--- src/rtl/serial_pattern_pkg.sv ---
// Shared types for the serial pattern transmitter and its "1000" tracker.
package serial_pattern_pkg;

   typedef enum logic [1:0] {
      ST_IDLE  = 2'd0,
      ST_SHIFT = 2'd1,
      ST_GAP   = 2'd2
   } tx_state_e;

   // Fixed encodings so detector benches can compare state numbers directly.
   typedef enum logic [2:0] {
      S0    = 3'd0,
      S1    = 3'd1,
      S10   = 3'd2,
      S100  = 3'd3,
      S1000 = 3'd4
   } trk_state_e;

endpackage

--- src/rtl/moore_1000_tracker.sv ---
// Golden Moore "1000" detector: follows the serial line and counts entries into S1000.
module moore_1000_tracker
   import serial_pattern_pkg::*;
(
   input  logic       clk,
   input  logic       rst,
   input  logic       x,
   output logic       exp_y,
   output logic [7:0] hit_count
);

   trk_state_e state_q, state_d;
   logic [7:0] cnt_q, cnt_d;

   always_ff @(posedge clk or negedge rst) begin
      if (!rst) begin
         state_q <= S0;
         cnt_q   <= '0;
      end else begin
         state_q <= state_d;
         cnt_q   <= cnt_d;
      end
   end

   always_comb begin
      state_d = S0;
      cnt_d   = cnt_q;
      if (x) begin
         state_d = S1;
      end else begin
         unique case (state_q)
            S0:      state_d = S0;
            S1:      state_d = S10;
            S10:     state_d = S100;
            S100:    state_d = S1000;
            S1000:   state_d = S0;
            default: state_d = S0;
         endcase
      end
      // S1000 never loops on itself, so every cycle landing there is a fresh entry.
      if (state_d == S1000) begin
         cnt_d = cnt_q + 8'd1;
      end
   end

   assign exp_y     = (state_q == S1000);
   assign hit_count = cnt_q;

endmodule

--- src/rtl/serial_pattern_tx.sv ---
// Parallel-to-serial transmitter: words in over valid/ready, MSB-first bits out on x, idle zeros between.
module serial_pattern_tx
   import serial_pattern_pkg::*;
#(
   parameter int WIDTH = 8,
   parameter int GAP   = 0
) (
   input  logic             clk,
   input  logic             rst,
   input  logic [WIDTH-1:0] data_in,
   input  logic             valid,
   output logic             ready,
   output logic             x,
   output logic             busy,
   output logic             done,
   output logic             exp_y,
   output logic [7:0]       hit_count
);

   localparam int CNT_W = (WIDTH > 1) ? $clog2(WIDTH) : 1;
   localparam int GAP_W = (GAP > 1) ? $clog2(GAP) : 1;
   localparam logic [CNT_W-1:0] BIT_LOAD = CNT_W'(WIDTH - 1);
   localparam logic [GAP_W-1:0] GAP_LOAD = GAP_W'((GAP > 0) ? GAP - 1 : 0);

   tx_state_e        state_q, state_d;
   logic [WIDTH-1:0] shreg_q, shreg_d;
   logic [CNT_W-1:0] bitcnt_q, bitcnt_d;
   logic [GAP_W-1:0] gapcnt_q, gapcnt_d;
   logic             x_q, x_d;
   logic             last_bit;
   logic             accept;

   always_ff @(posedge clk or negedge rst) begin
      if (!rst) begin
         state_q  <= ST_IDLE;
         shreg_q  <= '0;
         bitcnt_q <= '0;
         gapcnt_q <= '0;
         x_q      <= 1'b0;
      end else begin
         state_q  <= state_d;
         shreg_q  <= shreg_d;
         bitcnt_q <= bitcnt_d;
         gapcnt_q <= gapcnt_d;
         x_q      <= x_d;
      end
   end

   // shreg_q holds the bits still to be sent; the bit currently on the line lives in x_q.
   always_comb begin
      state_d  = state_q;
      shreg_d  = shreg_q;
      bitcnt_d = bitcnt_q;
      gapcnt_d = gapcnt_q;
      x_d      = 1'b0;
      last_bit = (state_q == ST_SHIFT) && (bitcnt_q == '0);
      ready    = (state_q == ST_IDLE) || (last_bit && (GAP == 0));
      accept   = valid && ready;

      unique case (state_q)
         ST_IDLE: begin
            state_d = ST_IDLE;
         end
         ST_SHIFT: begin
            if (bitcnt_q != '0) begin
               x_d      = shreg_q[WIDTH-1];
               shreg_d  = shreg_q << 1;
               bitcnt_d = bitcnt_q - 1'b1;
            end else if (GAP > 0) begin
               state_d  = ST_GAP;
               gapcnt_d = GAP_LOAD;
            end else begin
               state_d = ST_IDLE;
            end
         end
         ST_GAP: begin
            if (gapcnt_q == '0) begin
               state_d = ST_IDLE;
            end else begin
               gapcnt_d = gapcnt_q - 1'b1;
            end
         end
         default: begin
            state_d = ST_IDLE;
         end
      endcase

      // A new word overrides the idle/shift-end decision, giving seamless back-to-back frames.
      if (accept) begin
         state_d  = ST_SHIFT;
         x_d      = data_in[WIDTH-1];
         shreg_d  = data_in << 1;
         bitcnt_d = BIT_LOAD;
      end
   end

   assign x    = x_q;
   assign busy = (state_q != ST_IDLE);
   assign done = last_bit;

   moore_1000_tracker u_tracker (
      .clk       (clk),
      .rst       (rst),
      .x         (x_q),
      .exp_y     (exp_y),
      .hit_count (hit_count)
   );

endmodule
--- config.mk ---
export PLATFORM = asap7
export DESIGN_NAME = serial_pattern_tx
export DESIGN_NICKNAME = d
export VERILOG_FILES = /design/src/rtl/serial_pattern_pkg.sv /design/src/rtl/moore_1000_tracker.sv /design/src/rtl/serial_pattern_tx.sv
export SDC_FILE = /design/constraint.sdc
export NUM_CORES = 1
export LEC_CHECK = 0
export ABC_CLOCK_PERIOD_IN_PS = 216
export BUFFER_PORTS_ARGS = -buffer_cell BUFx2_ASAP7_75t_R
export CORE_MARGIN = 1.5
export CORE_UTILIZATION = 45
export CORNER = TC
export CTS_CLUSTER_SIZE = 24
export DETAILED_ROUTE_END_ITERATION = 16
export PLACE_DENSITY_LB_ADDON = 0.1
export SLEW_MARGIN = 20
export SYNTH_ARGS = -nofsm -noshare
export SYNTH_HDL_FRONTEND = slang
export SYNTH_SLANG_ARGS = --single-unit
--- constraint.sdc ---
# times in ps, capacitances in fF
create_clock -name clk -period 216 [get_ports clk]
set_input_delay 21.6 -clock clk [delete_from_list [all_inputs] [get_ports clk]]
set_output_delay 21.6 -clock clk [all_outputs]
set_load 5 [all_outputs]
==> results.md, run 1 <==
- Htree depth: 1
- Leakage power: 15.7 nW
- Die ar.: 81.8 sq um
- Gr ovfl total: 0
- Mapped Area: between 15 and 20 sq um
- Share of layout cells above drive strength 1: about two fifths
- Final instance area: around 22 sq um
- Port bufs: 23
- Drt drc: 0
- Final Hold Fails: 0
- Die Wd: ~9.0 um
- Placed inst area: 20.8 sq um
- 1st-iter DRT viols: 47
- Netlist cell types: 20
- Largest net degree at the start of global routing: 24
- Max IR drop VDD: 6.58 mV
- Cell taking the most area after synthesis: DFFASRHQNx1
- # setup viols final: 8
- Min Tclk post-route: between 200 and 250 ps
- Dpl cells: a little under 200
- Hold EP: shreg_q[5]
- Max_cap viols: 0
- Reg-to-reg startpoint: bitcnt_q[1]
- CP Launch Type: flip-flop
- Core utilization of the finished layout: between 60% and 70%
- RSZ-0062 raised after global routing: true
- Global-route wire length before repair: 487 um
- Least-Margin Pin Slew: ~100 ps
- Number of fill cells: between 150 and 200
- WL M2: around 100 um
- Clock Skews: between 3 and 4 ps
- ANT cells: 0
- Max clock buf depth: 2
- Die Ht: approximately 9 um
- #FFs+latches synth: 23
- Slew Viols, Final: 0
- Pwr/cell area: between 20000 and 30000 nW/um^2
- Wire per inst: about 1.4 um
- Violated checks: setup timing
- Reg2reg setup slack: -9 ps
- WP data arrival: between 200 and 250 ps
- Latest clock arrival within the worst-skew pair: 47 ps
- Worst rel slew slack: between 60 and 70%
- Site Rows: 21
- CTS root buf: BUFx2
- Gpl congestion: 0.464
- DR WL M3: between 100 and 150 um
- Cells after synthesis: roughly 100
- Syn_area_per_cell: between 0.15 and 0.2 sq um
- R2r worst-path depth: 6
- CP Max Fanout: 3
- P&R area growth vs syn: 34.4%
- # clock sinks: 23
- Worst hold path depth: 4
- TritonCTS clock tree: done
- # IOs: 24
- Crit Reg-Reg Endpoint: shreg_q[6]
- Register area share after synthesis: around 53%
- Critical path class: flip-flop to primary output
- Area of the multi-input gates: approximately 6.6 sq um
- Vias in the first global route: 1101
- Peak Freq: ~4.4 GHz
- Hold/Removal Path Class: input port to flip-flop
- Status: finished, violations left
- Clk pin slew, worst setup/hold paths: ~38 ps
- Synth warn: 1
- Required @ worst endpoint: about 190 ps
- Core ar.: approximately 34 sq um
- Pre-CTS WS: roughly 4.8 ps
- Storage cell area: slightly below 9 sq um
- DR WL M4: around 22 um
- Starting Density: ~48%
- Vias per cell: 5.50
- Final cell count without fillers: around 210
- DP HPWL: roughly 210 um
- Final worst-path cycle share: 105%
- DRT Pass-1 Iters: 4
- Total routed wirelength: 286 um
- Total CTS buffers: 3
- Final worst setup slack: -10.5 ps
- DR vias: roughly 1100
- Hold path start: data_in[4]
- Top post-synthesis cells by area: DFFASRHQNx1, XNOR2x2, AOI21x1
- CP endpoint kind: primary output
- Top cell type's share of synthesized area: a little over half
- Nets: between 150 and 200
- Gr usage total: ~4.7%
- Antenna Violating Nets Remaining: 0
==> metal layers <==
| metal | track usage (%) | vias to the layer above | share of wire, % |
|---|---|---|---|
| M1 | - | 445 | - |
| M2 | 9.50 | 630 | 36 |
| M3 | 9.87 | 57 | 52 |
| M4 | 1.76 | 17 | 7.7 |
| M5 | 1.66 | 0 | 3.5 |
| M6 | 0 | 0 | 0 |
| M7 | 0 | - | 0 |
==> sequential cells by signal (all words and copies together), names as in the netlist <==
signal               flops
bitcnt_q                 3
shreg_q                  7
state_q                  1
u_tracker.hit_count      8
u_tracker.state_q        3
x                        1
==> layout by cell type, fill, tap and decap left out, drive strengths merged <==
master / netlist / routed
AND2: 2 / 2
AND3: 3 / 3
AO21: 4 / 4
AOI21: 8 / 8
BUF: 3 / 44
DFFASRHQN: 23 / 23
INV: 17 / 17
NAND2: 10 / 10
NOR2: 2 / 2
OA21: 1 / 1
OA211: 8 / 8
OR2: 2 / 2
OR3: 5 / 5
OR4: 3 / 3
OR5: 3 / 3
TIEHI: 1 / 23
XNOR2: 9 / 9
==> worst max-delay path, stage by stage (launching register included) <==
cell and delay [ps]:
DFFASRHQNx1 70, AND2x4 28, AOI21x1 25, INVx6 12, BUFx6f 20
==> stage by stage <==
step | TNS (ps) | hold WS [ps] | total power, mW
2_1_floorplan | -289 | 0.437 | 0.449
3_3_place_gp | 0 | 40.9 | 0.527
3_5_place_dp | 0 | 41.0 | 0.533
4_1_cts | -79.2 | 5.47 | 0.618
5_1_grt | -138 | 3.78 | 0.641
6_report | -68.5 | 6.07 | 0.618
==> Yosys cell counts, drive strengths merged <==
cell type / n
AND2: 2
AND3: 3
AO21: 4
AOI21: 8
BUF: 3
DFFASRHQN: 23
INV: 17
NAND2: 10
NOR2: 2
OA21: 1
OA211: 8
OR2: 2
OR3: 5
OR4: 3
OR5: 3
TIEHI: 1
XNOR2: 9
==> logic make-up (layout without fill, tap and decap cells) <==
group                     after synthesis  in the layout  synth area share (%)
AOI/OAI and AO/OA                      21             21                  14.1
xor gates and xnor gates                9              9                  8.78
buffers and inverters                  20             61                  6.30
DFF                                    23             23                  53.1
other                                   1             23                 0.266
and+or+nand+nor                        30             30                  17.5
==> what timing repair did <==
action | in CTS | in global routing
hold endpoints to repair | 25 | 0
hold buffers | 4 | 0
setup endpoints to repair | 3 | 12
resized for setup | 6 | 3
setup buffers | 5 | 0
pin swaps | 2 | 1
==> worst max path at each step <==
stage | from | to | cells after the start
finish | bitcnt_q[1] | ready | 4
global placement | u_tracker.hit_count[1] | u_tracker.hit_count[7] | 3
detailed placement | u_tracker.hit_count[1] | u_tracker.hit_count[7] | 3
floorplan | bitcnt_q[0] | shreg_q[2] | 5
CTS | bitcnt_q[0] | ready | 4
global route | bitcnt_q[1] | ready | 4
==> power breakdown <==
group	switching (mW)	internal [mW]
clock	0.0367	0.0190
combinational	0.174	0.168
sequential	0.0354	0.185
total	0.246	0.371
==> cell type report <==
type / count / area share [%]
clock buffers: 4 / 1.32
inverters: 17 / 3.83
repair buffers: 40 / 15.2
multi-input cells: 60 / 30.0
tie cells: 23 / 4.55
flip-flops and latches: 23 / 39.5
well taps: 42 / 5.54
Note: power is estimated with default switching activity, not from simulation.
==> run 2, diff against run 1 <==
==> constraint.sdc (replaced) <==
# times in ps, capacitances in fF
create_clock -name clk -period 216 [get_ports clk]
set_input_delay 21.6 -clock clk [delete_from_list [all_inputs] [get_ports clk]]
set_output_delay 21.6 -clock clk [all_outputs]
set_load 10 [all_outputs]
==> results.md, run 2 (synthesis gave the netlist of run 1 again) <==
- DRT Pass-1 Iters: 2
- Htree depth: 1
- R2r worst-path depth: 6
- Dpl cells: ~200
- DP HPWL: 213 um
- Min Tclk post-route: 230 ps
- Site Rows: 21
- Final worst setup slack: -13.6 ps
- Drt drc: 0
- Switching pwr: 0.293 mW
- Largest stage delay, worst path: 71 ps
- Hold path start: data_in[3]
- # setup viols final: 8
- CP Max Fanout: 3
- Peak Freq: 4.36 GHz
- 1st-iter DRT viols: 43
- # IOs: 24
- Latest clock arrival within the worst-skew pair: 48 ps
- Core ar.: 34.0 sq um
- Total CTS buffers: 3
- Slew Viols, Final: 0
- Vias per cell: 5.55
- Leakage power: between 15 and 20 nW
- Total routed wirelength: ~290 um
- Max clock buf depth: 2
- TritonCTS clock tree: done
- Worst rel slew slack: between 60% and 70%
- Wire per inst: between 1 and 1.5 um
- Critical path's slowest cell: DFFASRHQNx1
- Nets: about 180
- Hold/Removal Path Class: input port to flip-flop
- Violated checks: setup timing
- Critical path class: flip-flop to primary output
- Critical-path cell list: AND2x4 -> AOI21x1 -> INVx6 -> BUFx12f
- Clock Skews: approximately 4.4 ps
- Seq pwr share: 32.2%
- Port bufs: 23
- Starting Density: between 40 and 50%
- Gr usage total: under 10%
- Largest net degree at the start of global routing: 24
- Top delay family on crit path: flip-flops
- Placed inst area: 20.8 sq um
- Number of fill cells: ~180
- Internal power: 0.389 mW
- Final instance area: roughly 23 sq um
- ANT cells: 0
- Final Hold Fails: 0
- Switching Fraction: 42.9%
- Buf+Inv Stages, Crit Path: 2
- Clk pin slew, worst setup/hold paths: a little under 40 ps
- Gpl congestion: about 0.46
- Worst hold path depth: 4
- Hold EP: shreg_q[4]
- Combinational share of power: between 50% and 60%
- Antenna Violating Nets Remaining: 0
- Status: finished, violations left
- Setup TNS Final: -91.6 ps
- Reg-to-reg startpoint: bitcnt_q[1]
- Die Ht: 9.04 um
- CTS root buf: BUFx2
- CP Launch Type: flip-flop
- P&R area growth vs syn: 37.1%
- DR vias: approximately 1200
- Most frequent cells in the layout: BUFx2, DFFASRHQNx1, TIEHIx1
- Most common cell after layout, fill and taps aside: BUFx2
- Share of layout cells above drive strength 1: between 40% and 50%
- Gr ovfl total: 0
- Die Wd: roughly 9.0 um
- Final cell count without fillers: around 210
- Max IR drop VDD: 7.27 mV
- Max reg flops: 8
- Required @ worst endpoint: 194 ps
- RSZ-0062 raised after global routing: true
- Reg2reg setup slack: -12 ps
- Clock power frac: 8.2%
- Global-route wire length before repair: approximately 490 um
- Final worst-path cycle share: 106%
- Die ar.: ~82 sq um
- Least-Margin Pin Slew: 105 ps
- Max_cap viols: 0
- Pwr/cell area: roughly 30000 nW/um^2
- Vias in the first global route: 1100
- CP endpoint kind: primary output
- WP data arrival: roughly 210 ps
- # clock sinks: 23
- Crit Reg-Reg Endpoint: shreg_q[5]
-- run 2: final cells by class --
type                    count  area, sq um  share of cell area [%]
clock buffers               4        0.292                    1.29
tie cells                  23         1.01                    4.47
multi-input cells          60         6.63                    29.4
well taps                  42         1.22                    5.44
repair buffers             43         3.81                    16.9
inverters                  17        0.846                    3.75
flip-flops and latches     23         8.72                    38.7
-- run 2: worst max path at each step --
| stage | end | depth (start not counted) | slack [ps] | start |
|---|---|---|---|---|
| detailed placement | u_tracker.hit_count[7] | 3 | 5 | u_tracker.hit_count[1] |
| global placement | u_tracker.hit_count[7] | 3 | 7 | u_tracker.hit_count[1] |
| finish | ready | 4 | -14 | bitcnt_q[1] |
| floorplan | shreg_q[2] | 5 | -50 | bitcnt_q[0] |
| global route | ready | 4 | -23 | bitcnt_q[1] |
| CTS | ready | 4 | -15 | bitcnt_q[0] |
-- run 2: power groups by stage --
stage	combinational, mW	clock [mW]	sequential [mW]
after floorplan	0.261	0	0.230
after global placement	0.346	0	0.224
after detailed placement	0.352	0	0.224
after CTS	0.389	0.0566	0.220
after global routing	0.423	0.0602	0.223
final	0.407	0.0558	0.220
-- run 2: worst register-to-register path, stage delays in order, from the launching register on --
cell and delay (ps):
DFFASRHQNx1 71, AND2x4 28, AOI21x1 25, INVx6 14, BUFx6f 22, OA211x2 38, AOI21x1 13
-- run 2: per-layer routing --
metal	vias up	track usage [%]	routed length (um)
M5	0	1.66	10
M4	17	1.81	23
M2	660	9.50	102
M7	-	0	0
M6	0	0	0
M3	48	9.83	157
M1	451	-	-
-- run 2: timing repair --
item,4_1_cts,5_1_grt
hold buffers,4,0
pin swaps,3,1
endpoints found under the hold margin,25,0
resized for setup,10,5
endpoints found under the setup margin,4,14
cloned,0,0
setup buffers,3,5
-- run 2: per-stage QoR --
stage	power [mW]	worst slack (ps)	utilization [%]	hold slack (ps)
finish	0.682	-13.6	66.3	6.40
global route	0.707	-22.8	66.3	3.78
CTS	0.666	-15.1	64.7	5.47
detailed placement	0.576	4.77	61.1	41.0
global placement	0.570	7.34	61.1	40.9
floorplan	0.491	-49.6	-	0.437
==> run 3, diff against run 2 <==
==> constraint.sdc (replaced) <==
# times in ps, capacitances in fF
create_clock -name clk -period 216 [get_ports clk]
set_input_delay 21.6 -clock clk [delete_from_list [all_inputs] [get_ports clk]]
set_output_delay 21.6 -clock clk [all_outputs]
set_load 1 [all_outputs]
==> results.md, run 3 (synthesis gave the netlist of run 1 again) <==
- Nets: roughly 180
- Buf+Inv Stages, Crit Path: 2
- # setup viols final: 6
- # IOs: 24
- Latest clock arrival within the worst-skew pair: between 40 and 50 ps
- Least-Margin Pin Slew: approximately 100 ps
- Worst rel slew slack: around two thirds
- Vias in the first global route: 1100
- Vias per cell: ~5.6
- Hold/Removal Path Class: input port to flip-flop
- Top Layer Used: M5
- Htree depth: 1
- Final worst setup slack: -9.26 ps
- Critical-path cell list: AND2x4 -> AOI21x1 -> INVx6 -> BUFx6f -> OA211x2 -> AOI21x1
- Total routed wirelength: 293 um
- CP Max Fanout: 7
- Max IR drop VDD: 6.17 mV
- Core ar.: roughly 34 sq um
- Max_cap viols: 0
- Clock power frac: 9.6%
- Most frequent cells in the layout: BUFx2, DFFASRHQNx1, TIEHIx1
- P&R area growth vs syn: 33.6%
- CP Launch Type: flip-flop
- Pwr/cell area: ~26000 nW/um^2
- Total CTS buffers: 3
- Gr usage total: ~4.7%
- Antenna Violating Nets Remaining: 0
- CP endpoint kind: flip-flop
- Largest stage delay, worst path: between 70 and 80 ps
- DP HPWL: around 210 um
- R2r worst-path depth: 6
- Seq pwr share: roughly 38%
- Switching Fraction: about 36%
- Required @ worst endpoint: 247 ps
- Combinational share of power: a little over half
- # clock sinks: 23
- Clock Skews: about 4.3 ps
- Crit. path cell count: 6
- Status: finished, violations left
- Global-route wire length before repair: slightly below 500 um
- Max reg flops: 8
- Gpl congestion: approximately 0.46
- Internal power: approximately 0.37 mW
- Violated checks: setup timing
- Number of fill cells: roughly 180
- Drt drc: 0
- WL M2: roughly 100 um
- Leakage power: between 15 and 20 nW
- Placed inst area: 20.8 sq um
- Final instance area: 22.0 sq um
- Critical path's slowest cell: DFFASRHQNx1
- Die ar.: ~80 sq um
- Gr ovfl total: 0
- DR WL M4: between 20 and 25 um
- Min Tclk post-route: 225 ps
- DRT Pass-1 Iters: 2
- Critical path class: flip-flop to flip-flop
- Storage cell area: approximately 8.7 sq um
- ANT cells: 0
- Starting Density: between 40 and 50%
- Die Ht: ~9.0 um
- RSZ-0062 raised after global routing: true
- DR WL M3: roughly 150 um
- Worst hold path depth: 4
- Port bufs: 23
- Max clock buf depth: 2
- Slew Viols, Final: 0
- Share of layout cells above drive strength 1: about two fifths
- Final Hold Fails: 0
- Total Power: ~0.58 mW
- Area of the multi-input gates: around 6.6 sq um
- 1st-iter DRT viols: 44
- Final worst-path cycle share: 104%
- Site Rows: 21
- Switching pwr: 0.211 mW
- Wire per inst: approximately 1.4 um
- Clk pin slew, worst setup/hold paths: approximately 38 ps
- DR vias: roughly 1200
- Most common cell after layout, fill and taps aside: BUFx2
- CP dominant cell by count: AOI21x1
- TritonCTS clock tree: done
- WP data arrival: approximately 260 ps
- Peak Freq: between 4 and 5 GHz
- CTS root buf: BUFx2
- Top delay family on crit path: compound AO/OA/AOI/OAI gates
- Largest net degree at the start of global routing: 24
- Die Wd: between 9 and 10 um
[run 3: worst min-delay path, stage by stage]
cell and delay [ps]:
BUFx2 15, NAND2x1 8, OA211x2 23, AOI21x1 8
[run 3: worst paths after layout]
path / startpoint / to / slack (ps)
hold reg to reg: shreg_q[5] / shreg_q[6] / 55
min in group asynchronous: rst / u_tracker.hit_count[6] / 11
setup / recovery: bitcnt_q[1] / shreg_q[6] / -9
max in group asynchronous: rst / shreg_q[7] / 175
setup reg to reg: bitcnt_q[1] / shreg_q[6] / -9
hold / removal: data_in[3] / shreg_q[4] / 6
[run 3: per-stage QoR]
stage	hold slack, ps	cells	worst slack [ps]	setup TNS, ps	utilization [%]
final	6.33	209	-9.26	-48.6	64.6
after global routing	3.85	209	-16.1	-90.9	64.6
after CTS	5.47	208	-9.91	-52.4	64.4
after detailed placement	41.0	196	4.77	0	61.1
after global placement	40.9	196	7.34	0	61.1
after floorplan	0.437	126	-33.0	-216	-
[run 3: what timing repair did]
item | in CTS | in global routing
pin swaps | 2 | 2
endpoints found under the setup margin | 2 | 7
gates resized for setup | 4 | 0
hold buffers | 4 | 0
endpoints found under the hold margin | 25 | 0
setup buffers | 4 | 1
[run 3: power groups by stage]
stage	combinational [mW]	sequential, mW	clock (mW)
after floorplan	0.185	0.230	0
after detailed placement	0.273	0.224	0
after global routing	0.320	0.223	0.0602
after global placement	0.267	0.224	0
after CTS	0.301	0.220	0.0566
final	0.305	0.220	0.0558
[run 3: area by class of cell]
type / count / area share, %
Clock buffer: 4 / 1.33
Tap cell: 42 / 5.58
Tie cell: 23 / 4.58
Multi-Input combinational cell: 60 / 30.2
Timing Repair Buffer: 40 / 14.8
Sequential cell: 23 / 39.7
Inverter: 17 / 3.78
[run 3: routing by layer]
layer | track usage, % | vias up
M4 | 1.76 | 16
M6 | 0 | 0
M3 | 9.83 | 55
M2 | 9.50 | 658
M5 | 1.66 | 0
M7 | 0 | -
M1 | - | 445
